### src/rtl/lock_sequencer.sv
// Combination-lock sequencer: stores secret data and a password, then checks entered candidates one digit per cycle.
// Latency: one cycle per transition; a password check takes exactly 8 cycles in CHECK.
// Backpressure: none; next_i is dropped while CHECK or LOCKOUT is active, tick_i is dropped outside timed states.
//
// Ports:
//   clk_i, rst_i        - single clock, synchronous active-high reset
//   next_i, tick_i      - one-cycle button press and timebase pulses
//   entry_i[31:0]       - eight BCD digits, digit1 in [3:0]
//   state_o[2:0]        - current state code
//   clear_o             - one-cycle request to zero the entry registers
//   busy_o, open_o, lockout_o - state decodes
//   attempts_o[2:0]     - consecutive failed attempts
//   data_o[31:0]        - stored data, zero unless open
//
// Optional feature: define LOCK_AUTO_RELOCK_EN to relock automatically after OPEN_TICKS tick_i pulses in OPEN.

module lock_sequencer #(
  parameter int unsigned MAX_ATTEMPTS  = 3,
  parameter logic [15:0] LOCKOUT_TICKS = 16'd30000,
  parameter logic [15:0] OPEN_TICKS    = 16'd50000
) (
  input  logic        clk_i,
  input  logic        rst_i,
  input  logic        next_i,
  input  logic        tick_i,
  input  logic [31:0] entry_i,
  output logic [2:0]  state_o,
  output logic        clear_o,
  output logic        busy_o,
  output logic        open_o,
  output logic        lockout_o,
  output logic [2:0]  attempts_o,
  output logic [31:0] data_o
);

  typedef enum logic [2:0] {
    ST_DATA    = 3'd0,
    ST_NEWPASS = 3'd1,
    ST_ARMED   = 3'd2,
    ST_PASS    = 3'd3,
    ST_CHECK   = 3'd4,
    ST_OPEN    = 3'd5,
    ST_LOCKOUT = 3'd6
  } state_t;

  localparam logic [3:0] MAX_ATT = 4'(MAX_ATTEMPTS);

  state_t      state_q, state_d;
  logic [31:0] data_q, data_d;
  logic [31:0] pass_q, pass_d;
  logic [31:0] cand_q, cand_d;
  logic [15:0] timer_q, timer_d;
  logic [2:0]  idx_q, idx_d;
  logic        mismatch_q, mismatch_d;
  logic [2:0]  attempts_q, attempts_d;
  logic        clear_q, clear_d;

  logic        digit_ne;
  logic        mismatch_final;
  logic [3:0]  attempts_inc;
  logic        timer_expire;

  // One digit per cycle; the final digit is folded in combinationally so
  // the decision is made on the 8th CHECK cycle without an extra state.
  assign digit_ne       = cand_q[{idx_q, 2'b00} +: 4] != pass_q[{idx_q, 2'b00} +: 4];
  assign mismatch_final = mismatch_q | digit_ne;
  assign attempts_inc   = {1'b0, attempts_q} + 4'd1;
  // A zero timer is treated as expired too, so a timed state can never stall.
  assign timer_expire   = tick_i && (timer_q <= 16'd1);

  always_ff @(posedge clk_i) begin
    if (rst_i) begin
      state_q    <= ST_DATA;
      data_q     <= '0;
      pass_q     <= '0;
      cand_q     <= '0;
      timer_q    <= '0;
      idx_q      <= '0;
      mismatch_q <= 1'b0;
      attempts_q <= '0;
      clear_q    <= 1'b0;
    end else begin
      state_q    <= state_d;
      data_q     <= data_d;
      pass_q     <= pass_d;
      cand_q     <= cand_d;
      timer_q    <= timer_d;
      idx_q      <= idx_d;
      mismatch_q <= mismatch_d;
      attempts_q <= attempts_d;
      clear_q    <= clear_d;
    end
  end

  always_comb begin
    state_d    = state_q;
    data_d     = data_q;
    pass_d     = pass_q;
    cand_d     = cand_q;
    timer_d    = timer_q;
    idx_d      = idx_q;
    mismatch_d = mismatch_q;
    attempts_d = attempts_q;
    clear_d    = 1'b0;

    case (state_q)
      ST_DATA: begin
        if (next_i) begin
          data_d  = entry_i;
          state_d = ST_NEWPASS;
          clear_d = 1'b1;
        end
      end

      ST_NEWPASS: begin
        if (next_i) begin
          pass_d  = entry_i;
          state_d = ST_ARMED;
        end
      end

      ST_ARMED: begin
        if (next_i) begin
          state_d = ST_PASS;
          clear_d = 1'b1;
        end
      end

      ST_PASS: begin
        if (next_i) begin
          cand_d     = entry_i;
          mismatch_d = 1'b0;
          idx_d      = 3'd0;
          state_d    = ST_CHECK;
        end
      end

      ST_CHECK: begin
        mismatch_d = mismatch_final;
        if (idx_q == 3'd7) begin
          idx_d = 3'd0;
          if (!mismatch_final) begin
            attempts_d = 3'd0;
            // Loaded in every build; only the auto-relock build counts it down.
            timer_d    = OPEN_TICKS;
            state_d    = ST_OPEN;
          end else if (attempts_inc < MAX_ATT) begin
            attempts_d = attempts_inc[2:0];
            state_d    = ST_PASS;
            clear_d    = 1'b1;
          end else begin
            attempts_d = attempts_inc[2:0];
            timer_d    = LOCKOUT_TICKS;
            state_d    = ST_LOCKOUT;
          end
        end else begin
          idx_d = idx_q + 3'd1;
        end
      end

      ST_LOCKOUT: begin
        if (timer_expire) begin
          timer_d    = 16'd0;
          attempts_d = 3'd0;
          state_d    = ST_PASS;
          clear_d    = 1'b1;
        end else if (tick_i) begin
          timer_d = timer_q - 16'd1;
        end
      end

      ST_OPEN: begin
`ifdef LOCK_AUTO_RELOCK_EN
        if (timer_expire) begin
          timer_d = 16'd0;
        end else if (tick_i) begin
          timer_d = timer_q - 16'd1;
        end
        // Press and expiry in the same cycle collapse into one relock.
        if (next_i || timer_expire) begin
          state_d = ST_ARMED;
        end
`else
        if (next_i) begin
          state_d = ST_ARMED;
        end
`endif
      end

      default: begin
        state_d = ST_DATA;
      end
    endcase
  end

  assign state_o    = state_q;
  assign clear_o    = clear_q;
  assign busy_o     = (state_q == ST_CHECK);
  assign open_o     = (state_q == ST_OPEN);
  assign lockout_o  = (state_q == ST_LOCKOUT);
  assign attempts_o = attempts_q;
  assign data_o     = (state_q == ST_OPEN) ? data_q : 32'd0;

endmodule
### config.mk
export PLATFORM = ihp-sg13g2
export DESIGN_NAME = lock_sequencer
export DESIGN_NICKNAME = d
export VERILOG_FILES = /design/src/rtl/lock_sequencer.sv
export SDC_FILE = /design/constraint.sdc
export NUM_CORES = 1
export LEC_CHECK = 0
export BUFFER_PORTS_ARGS = -buffer_cell sg13g2_buf_2
export CORE_UTILIZATION = 59
export CTS_CLUSTER_DIAMETER = 200
export DETAILED_ROUTE_END_ITERATION = 8
export GPL_TIMING_DRIVEN = 1
export PLACE_DENSITY_LB_ADDON = 0.1
export SLEW_MARGIN = 20
export SYNTH_ARGS = -nofsm -noshare
export SYNTH_HDL_FRONTEND = slang
export SYNTH_SLANG_ARGS = --single-unit
export TNS_END_PERCENT = 10
### constraint.sdc
create_clock -name clk_i -period 1.5 [get_ports clk_i]
set_clock_uncertainty 0.05 [all_clocks]
set_input_delay 0.375 -clock clk_i [delete_from_list [all_inputs] [get_ports clk_i]]
set_output_delay 0.375 -clock clk_i [all_outputs]
set_load 0.05 [all_outputs]
==> impl_results.md, run 1 <==
* Failing checks: fanout limit, setup timing
* Area delta synth->final at 37.3%
* Sequential area share after synthesis at 0.515
* Clock Path Buffers at 3
* Largest cells by area after synthesis: dfrbpq_1 51%, nand2_1 13%, a21oi_1 9.3%, xnor2_1 4.3%, and2_1 3.2%
* Max-fanout violation count at 1
* DRC violations left at 0
* First-pass GRT wire length at 41,100 microns
* Largest net degree at the start of global routing at 17
* HP Start: entry_i[18]
* Via-to-Cell Ratio at 5.82
* # diodes at 0
* I/O Buffers at 77
* Total global routing overflow at 0
* TritonCTS Sinks at 123
* Synthesis warning total at 1
* Startpoint Class: register
* Horiz. Die Dim at 176 microns
* Core ar. at 19,100 sq um
* Slew headroom at 0.902
* H-tree depth at 5
* Cells after Synth at 739
* Max Freq at 623 MHz
* Yosys top cell area share at 0.515
* Final Max Slew Viols at 0
* Share of cells above drive strength 1 at 0.227
* # Max-Cap Violations at 0
* DR pass1 iterations at 4
* Routed wl Metal4 at 1670 microns
* Die ar. at 30,900 sq um
* Crit-path max FO at 8
* TritonCTS clock tree: built
* Number of global-route vias before repair at 5,988
* Smallest hold slack at 0.148 ns
* Wirelength per Cell at 25.4 microns
* Boundary pin count at 78
* Final WS setup at -0.105 ns
* Result of the run: complete, but fails checks
* PD cells at 602 nW/um^2
* Metal3 routed WL at 10,000 microns
* Post-Route WL at 26,400 microns
* Die Ht at 176 microns
* Tap cell count at 0
* FP Rows at 36
* Via count at 6,060
* Leakage at 339 nW
* DP HPWL at 18,400 microns
* GPL Wtd Cong at 0.497
* Worst hold path class: in2reg
* Initial antenna violation count at 0
* Latest clock arrival within the worst-skew pair at 0.37 ns
* Worst vdd ir at 43.2 mV
* GRT Overall Usage at 0.116
* CTS clk-pin slew, worst paths at 0.02 ns
* Count of different cell masters after synthesis at 36
* Fin crit share at 1.07
* Synthesized area at 11,700 sq um
* Classification of the worst setup path: reg2out
* TNS Setup at -2.53 ns
* Crit path launch: state_o[0]$_SDFFE_PP0P_
* Mean Syn Cell Area at 15.8 sq um
* Reg-to-Reg Start: idx_q[2]$_SDFFE_PP0P_
* Metal2 Wirelength at 14,700 microns
* Worst Path Required at 1.07 ns
* Worst EP arrival at 1.18 ns
* Num CTS Buffers at 49
* Synthesis-stage register bit count at 123
* Starting DRT DRC Count at 418
* Post-layout net count at 1,074
* Largest area contributor in the netlist: dfrbpq_1
* Critical Path Sink Type: primary output
* Setup violators final at 38
* Top FF cell, synth: dfrbpq_1
* Final hold vios at 0
* Root buffer cell: buf_8
* Setup repair after global routing missed its margin: true
* Measured slew at the worst slew-check pin at 0.245 ns
* Final min period at 1.61 ns
* Starting Density at 0.614
* Post-route ant nets at 0
* Cts hold-fix bufs at 0
Yosys cell counts (2+ instances only):
cell type	count
and3_2	2
inv_1	10
nor4_2	4
nor2_1	21
nand3_1	10
a22oi_1	7
buf_8	4
a21oi_1	120
xnor2_1	35
xor2_1	2
nand2_1	214
nor4_1	2
buf_4	3
buf_1	43
nand3b_1	4
or2_1	4
o21ai_1	16
and2_1	41
nor3_1	17
dfrbpq_1	123
buf_2	5
a221oi_1	10
mux4_1	4
nor2b_1	10
a21o_1	6
nand2_2	2
and4_1	3
nand2b_1	9
placed cells by master, fill, tap and decap left out, types with 2 or more instances in the layout:
cell | synthesis | layout
nand2_1 | 214 | 209
tiehi | 1 | 123
a21oi_1 | 120 | 116
dfrbpq_1 | 123 | 116
buf_8 | 4 | 80
buf_2 | 5 | 65
buf_1 | 43 | 64
xnor2_1 | 35 | 35
and2_2 | 0 | 31
nor2_1 | 21 | 20
buf_16 | 1 | 18
o21ai_1 | 16 | 16
inv_1 | 10 | 14
nor3_1 | 17 | 13
and2_1 | 41 | 10
nand3_1 | 10 | 10
a221oi_1 | 10 | 10
nand2b_1 | 9 | 9
nor2b_1 | 10 | 8
nand2_2 | 2 | 7
a22oi_1 | 7 | 7
dfrbpq_2 | 0 | 7
nor4_2 | 4 | 5
a21oi_2 | 1 | 5
a21o_1 | 6 | 5
buf_4 | 3 | 5
or2_1 | 4 | 4
mux4_1 | 4 | 4
nand3b_1 | 4 | 4
nor3_2 | 0 | 4
nor2b_2 | 1 | 3
inv_4 | 1 | 2
and3_2 | 2 | 2
and4_1 | 3 | 2
xor2_1 | 2 | 2
path summary, 6_finish.rpt:
kind	endpoint	slack [ns]	cells past startpoint
setup / recovery	data_o[13]	-0.11	6
hold reg to reg	data_q[24]$_SDFFE_PP0P_	0.25	2
hold / removal	cand_q[18]$_SDFFE_PP0P_	0.15	3
setup reg to reg	timer_q[6]$_SDFFE_PP0P_	-0.04	8
kinds of logic (layout without fill, tap and decap cells):
kind of cell / after synthesis / count (layout) / synth area share
other: 1 / 123 / 0.000620
xor gates and xnor gates: 37 / 37 / 0.0459
muxes: 4 / 4 / 0.0130
buffers and inverters: 67 / 248 / 0.0518
AOI/OAI and AO/OA: 160 / 160 / 0.132
and+or+nand+nor: 347 / 347 / 0.242
DFF: 123 / 123 / 0.515
sequential cells by signal, indices dropped and copies added, names as in the netlist:
name and flops:
data_q 32, mismatch_q 1, cand_q 32, pass_q 32, idx_q 3, state_o 3
attempts_o 3, timer_q 16, clear_o 1
per-stage QoR:
stage / worst slack (ns) / area (sq um) / total power [W] / utilization / instances
2_1_floorplan: -0.0284 / 12700 / 0.00498 / - / 861
3_3_place_gp: 0.0219 / 13700 / 0.00516 / 0.717 / 973
3_5_place_dp: -0.0794 / 13700 / 0.00519 / 0.718 / 976
4_1_cts: -0.128 / 15900 / 0.00962 / 0.831 / 1032
5_1_grt: -0.174 / 16100 / 0.00992 / 0.843 / 1042
6_report: -0.105 / 16100 / 0.00967 / 0.843 / 1042
critical path: stages (launching register included):
cell and delay (ns):
dfrbpq_2 0.19, nor2b_2 0.11, and2_2 0.14, buf_8 0.11, buf_16 0.08, and2_2 0.11, buf_8 0.09
power by group:
group / switching (W) / total [W] / internal (W)
clock: 0.00129 / 0.00447 / 0.00317
sequential: 0.0000473 / 0.00466 / 0.00461
combinational: 0.000345 / 0.000545 / 0.000201
final cells by class:
type                       count  area, sq um
clock inverter                 5         27.2
inverter                      11         70.8
fill                         653         3000
multi-input combinational    548         5220
tie                          123          893
clock buffer                  50         1510
timing repair buffer         182         2320
sequential                   123         6040
routing by layer:
metal | share of wire | track usage
Metal5 | 0.000076 | 0
Metal4 | 0.063 | 0.00760
Metal2 | 0.56 | 0.324
Metal3 | 0.38 | 0.152
repair_timing:
| item | 4_1_cts | 5_1_grt |
|---|---|---|
| endpoints found under the setup margin | 57 | 64 |
| pin swaps | 8 | 17 |
| setup buffers | 1 | 10 |
| gates resized for setup | 86 | 26 |
(Power assumes the default switching activity.)
==> run 2: changes to the inputs <==
RECOVER_POWER = 25   (was default)
==> run 2 against run 1 <==
The flow still finishes with violations (fanout limit, setup timing). First-iteration DRC count increased by 2.4%. Final cell count unchanged. Non-clock buffer count unchanged. Cell area decreased by 0.11%. Combinational power about the same. Routed wire length about the same. Clock power about the same. Register-to-register slack about the same. Clock-buffer cell count unchanged. Flip-flop and latch count unchanged. Die area unchanged. Critical endpoint unchanged.
==> impl_results.md, run 2 (same netlist as run 1, synthesis figures left out) <==
* Worst path cell trace: nor2b_2, and2_2, buf_8, buf_16, and2_2, buf_8
* Sw frac at 0.175
* PD cells at 602 nW/um^2
* Max-fanout violation count at 1
* Starting Density at 0.614
* Cts hold-fix bufs at 0
* CTS clk-pin slew, worst paths at 0.02 ns
* Boundary pin count at 78
* Latest clock arrival within the worst-skew pair at 0.37 ns
* Via count at 6,063
* Most common cell after layout, fill and taps aside: nand2_1
* I/O Buffers at 77
* # Max-Cap Violations at 0
* DP HPWL at 18,400 microns
* Largest net degree at the start of global routing at 17
* Area of placed instances at 13,700 sq um
* GPL Wtd Cong at 0.497
* Num CTS Buffers at 49
* # diodes at 0
* Classification of the worst setup path: reg2out
* Crit-path max FO at 8
* Max incr delay on CP at 0.19 ns
* DR pass1 iterations at 5
* Worst Path Required at 1.07 ns
* TritonCTS Sinks at 123
* Share of cells above drive strength 1 at 0.222
* Multi-input gate area at 5210 sq um
* Post-route ant nets at 0
* Starting DRT DRC Count at 428
* DP Worst Slack at -0.0794 ns
* Final WS setup at -0.105 ns
* H-tree depth at 5
* Post-layout net count at 1,074
* Worst EP arrival at 1.18 ns
* Die Ht at 176 microns
* FP Rows at 36
* Initial antenna violation count at 0
* Core ar. at 19,100 sq um
* First-pass GRT wire length at 41,100 microns
* Total global routing overflow at 0
* Worst hold path class: in2reg
* Finished Cell Area at 16,100 sq um
* Most frequent cells in the layout: 209 x nand2_1, 123 x tiehi, 116 x a21oi_1, 116 x dfrbpq_1, 80 x buf_8
* Final Max Slew Viols at 0
* Critical Path Sink Type: primary output
* Internal portion of total power at 0.00798 W
* Clock Path Buffers at 3
* Metal3 routed WL at 10,100 microns
* Leakage at 339 nW
* Switch Pwr at 0.00169 W
* Horiz. Die Dim at 176 microns
* Measured slew at the worst slew-check pin at 0.282 ns
* Setup violators final at 39
* Filler instances at 656
* Startpoint Class: register
* Root buffer cell: buf_8
* Seq pwr share at 0.482
* Clock share of power at 0.462
* Combinational power share at 0.056
* Area delta synth->final at 37.2%
* DRC violations left at 0
* Result of the run: complete, but fails checks
* Via-to-Cell Ratio at 5.82
* Worst vdd ir at 43.2 mV
* Post-Route WL at 26,400 microns
* Final min period at 1.61 ns
* Setup repair after global routing missed its margin: true
* Routed wl Metal4 at 1560 microns
* Number of global-route vias before repair at 5,988
* Fin crit share at 1.07
* Slew headroom at 0.887
* Sequential cell area at 6040 sq um
* Critical path's slowest cell: dfrbpq_2
* Max Freq at 623 MHz
* Failing checks: fanout limit, setup timing
* Die ar. at 30,900 sq um
* Metal2 Wirelength at 14,800 microns
* Wirelength per Cell at 25.4 microns
* Tap cell count at 0
* Final hold vios at 0
* TritonCTS clock tree: built
* GRT Overall Usage at 0.116
* Top Registers: cand_q (32), data_q (32), pass_q (32)
## run 2: layout make-up
type | count | share of cell area
multi-input combinational | 548 | 0.325
clock buffer | 50 | 0.0941
clock inverter | 5 | 0.00169
inverter | 11 | 0.00441
tie | 123 | 0.0556
timing repair buffer | 182 | 0.143
sequential | 123 | 0.376
## run 2: power by group through the flow
stage          logic (W)  clock network [W]  registers [W]
3_3_place_gp    0.000475                  0        0.00468
3_5_place_dp    0.000494                  0        0.00469
5_1_grt         0.000598            0.00466        0.00466
6_report        0.000542            0.00447        0.00466
2_1_floorplan   0.000288                  0        0.00469
4_1_cts         0.000513            0.00445        0.00466
## run 2: path summary, 6_finish.rpt
kind	from	to	slack, ns	depth (start not counted)
worst max-delay path	state_o[0]$_SDFFE_PP0P_	data_o[13]	-0.11	6
worst min-delay path	entry_i[18]	cand_q[18]$_SDFFE_PP0P_	0.15	3
worst max register to register	idx_q[2]$_SDFFE_PP0P_	timer_q[6]$_SDFFE_PP0P_	-0.04	8
worst min register to register	data_q[24]$_SDFFE_PP0P_	data_q[24]$_SDFFE_PP0P_	0.25	2
## run 2: per-layer routing
layer,track usage,up-vias,share of wire
Metal5,0,-,0
Metal4,0.00760,0,0.059
Metal3,0.152,234,0.38
Metal2,0.324,2787,0.56
Metal1,-,3042,-
## run 2: timing repair
item,CTS,global route
setup endpoints to repair,57,64
setup buffers,1,10
pin swaps,8,17
gates resized for setup,86,26
## run 2: worst max-delay path: cells and delay by family, from the launching register on
kind	cells	cell delay [ns]
and+or+nand+nor	3	0.36
buffers and inverters	3	0.28
DFF	1	0.19
## run 2: stage by stage
stage	total power [W]	instances	utilization	hold WS, ns	TNS, ns
2_1_floorplan	0.00498	861	-	0.226	-0.798
3_3_place_gp	0.00516	973	0.717	0.231	0
3_5_place_dp	0.00519	976	0.718	0.239	-0.578
4_1_cts	0.00962	1032	0.831	0.126	-3.41
5_1_grt	0.00992	1042	0.842	0.130	-6.48
6_report	0.00967	1042	0.842	0.146	-2.56
==> run 3: changes to the inputs <==
CORE_ASPECT_RATIO = 0.6   (was default)
==> run 3 against run 2 <==
The run still ends with fanout limit, setup timing unresolved. Sequential power is essentially flat. Maximum frequency shrank 2.0%. Clock-buffer cell count shrank 1. Global-route usage shrank 0.52 points. Largest cell class unchanged. Highest routed layer is now Metal5.
==> impl_results.md, run 3 (same netlist as run 1, synthesis figures left out) <==
* Result of the run: complete, but fails checks
* Failing checks: fanout limit, setup timing
* Final Max Slew Viols at 0
* Post-route ant nets at 0
* Num CTS Buffers at 49
* Total global routing overflow at 0
* Internal portion of total power at 0.00796 W
* Slew headroom at 0.893
* Crit-path max FO at 8
* Placed Instances at 977
* Setup violators final at 43
* Boundary pin count at 78
* Worst Path Required at 1.07 ns
* Die ar. at 31,300 sq um
* Share of cells above drive strength 1 at 0.201
* Sw frac at 0.171
* Starting DRT DRC Count at 340
* Finished Cell Area at 15,900 sq um
* Area of placed instances at 13,700 sq um
* Metal2 Wirelength at 13,500 microns
* TNS Setup at -3.98 ns
* Startpoint Class: register
* Max-fanout violation count at 1
* Setup repair after global routing missed its margin: true
* H-tree depth at 5
* TritonCTS Sinks at 123
* # Max-Cap Violations at 0
* Via count at 5,941
* Final min period at 1.64 ns
* Worst EP arrival at 1.21 ns
* Metal3 routed WL at 11,300 microns
* Latest clock arrival within the worst-skew pair at 0.36 ns
* Initial antenna violation count at 0
* Largest net degree at the start of global routing at 17
* Post-route insts no fill at 1,034
* Most common cell after layout, fill and taps aside: nand2_1
* CTS clk-pin slew, worst paths at 0.02 ns
* Final hold vios at 0
* Critical Path Sink Type: primary output
* Post-Route WL at 25,700 microns
* Starting Density at 0.610
* DP Worst Slack at -0.0715 ns
* Core ar. at 19,200 sq um
* Max Freq at 610 MHz
* Multi-input gate area at 5160 sq um
* Switch Pwr at 0.00164 W
* Die Ht at 144 microns
* PD cells at 605 nW/um^2
* Seq pwr share at 0.485
* Final WS setup at -0.138 ns
* Root buffer cell: buf_8
* Smallest hold slack at 0.145 ns
* Area delta synth->final at 35.6%
* Leakage at 347 nW
* GRT Overall Usage at 0.110
* Post-layout net count at 1,067
* Worst vdd ir at 20.4 mV
* GPL Wtd Cong at 0.506
* TritonCTS clock tree: built
* DP HPWL at 19,100 microns
* Most frequent cells in the layout: 212 x nand2_1, 123 x tiehi, 121 x dfrbpq_1
* Tap cell count at 0
* DR pass1 iterations at 4
* Fin crit share at 1.09
* First-pass GRT wire length at 40,800 microns
* Filler instances at 705
* Via-to-Cell Ratio at 5.75
* Wirelength per Cell at 24.8 microns
* Routed wl Metal4 at 848 microns
* Sequential cell area at 6030 sq um
* Worst hold path class: in2reg
* Horiz. Die Dim at 217 microns
* I/O Buffers at 77
* Measured slew at the worst slew-check pin at 0.269 ns
* Clock Path Buffers at 3
* Number of global-route vias before repair at 6,091
* FP Rows at 28
* DRC violations left at 0
* Classification of the worst setup path: reg2out
* # diodes at 0
* Clock share of power at 0.460
* Combinational power share at 0.055
* Top Registers: cand_q (32), data_q (32), pass_q (32)
-- run 3: changes by cell type in the layout (fill, tap and decap cells not counted), moves of 3 or more --
cell	previous run	this run
a21oi_1	116	119
a21oi_2	5	2
buf_2	61	52
buf_4	4	9
buf_8	80	75
dfrbpq_1	116	121
dfrbpq_2	7	2
nand2_1	209	212
nand2_2	7	4
nor3_1	13	16
nor3_2	4	1
-- run 3: final cells by class --
type                    instances  share of cell area
repair buffers                175               0.138
clock buffers                  49              0.0948
clock inverters                 5             0.00171
flip-flops and latches        123               0.380
multi-input cells             548               0.325
tie cells                     123              0.0562
inverters                      11             0.00423
-- run 3: metrics by stage --
step           total power [W]   util
3_3_place_gp           0.00516  0.714
6_report               0.00961  0.826
4_1_cts                0.00960  0.826
5_1_grt                0.00986  0.826
2_1_floorplan          0.00498      -
3_5_place_dp           0.00519  0.714
-- run 3: worst paths after layout --
check / start / to / slack [ns] / cells past startpoint
worst min-delay path: entry_i[29] / pass_q[29]$_SDFFE_PP0P_ / 0.14 / 3
worst max-delay path: state_o[0]$_SDFFE_PP0P_ / data_o[25] / -0.14 / 6
worst max register to register: pass_q[0]$_SDFFE_PP0P_ / timer_q[12]$_SDFFE_PP0P_ / -0.05 / 7
worst min register to register: data_q[2]$_SDFFE_PP0P_ / data_q[2]$_SDFFE_PP0P_ / 0.25 / 2
-- run 3: what timing repair did --
action                                  CTS  global route
gates resized for setup                  85            11
endpoints found under the hold margin     0             0
pin swaps                                 9             3
setup buffers                             3             0
endpoints found under the setup margin   47            65
hold buffers                              0             0
-- run 3: critical path, cell delays in order, from the launching register on --
cell and delay (ns):
dfrbpq_2 0.18, nor2b_2 0.12, and2_2 0.16, buf_16 0.10, buf_8 0.08, and2_2 0.11, buf_8 0.09
-- run 3: metal layers --
metal / global-route usage / vias up / part of all wire
Metal5: 0 / - / 0.00093
Metal4: 0.00169 / 2 / 0.033
Metal3: 0.174 / 183 / 0.44
Metal2: 0.278 / 2729 / 0.52
Metal1: - / 3027 / -
-- run 3: power by group through the flow --
stage | registers (W) | logic, W | clock network [W]
finish | 0.00466 | 0.000528 | 0.00442
global route | 0.00467 | 0.000584 | 0.00461
CTS | 0.00466 | 0.000513 | 0.00443
detailed placement | 0.00469 | 0.000494 | 0
global placement | 0.00468 | 0.000474 | 0
floorplan | 0.00469 | 0.000288 | 0
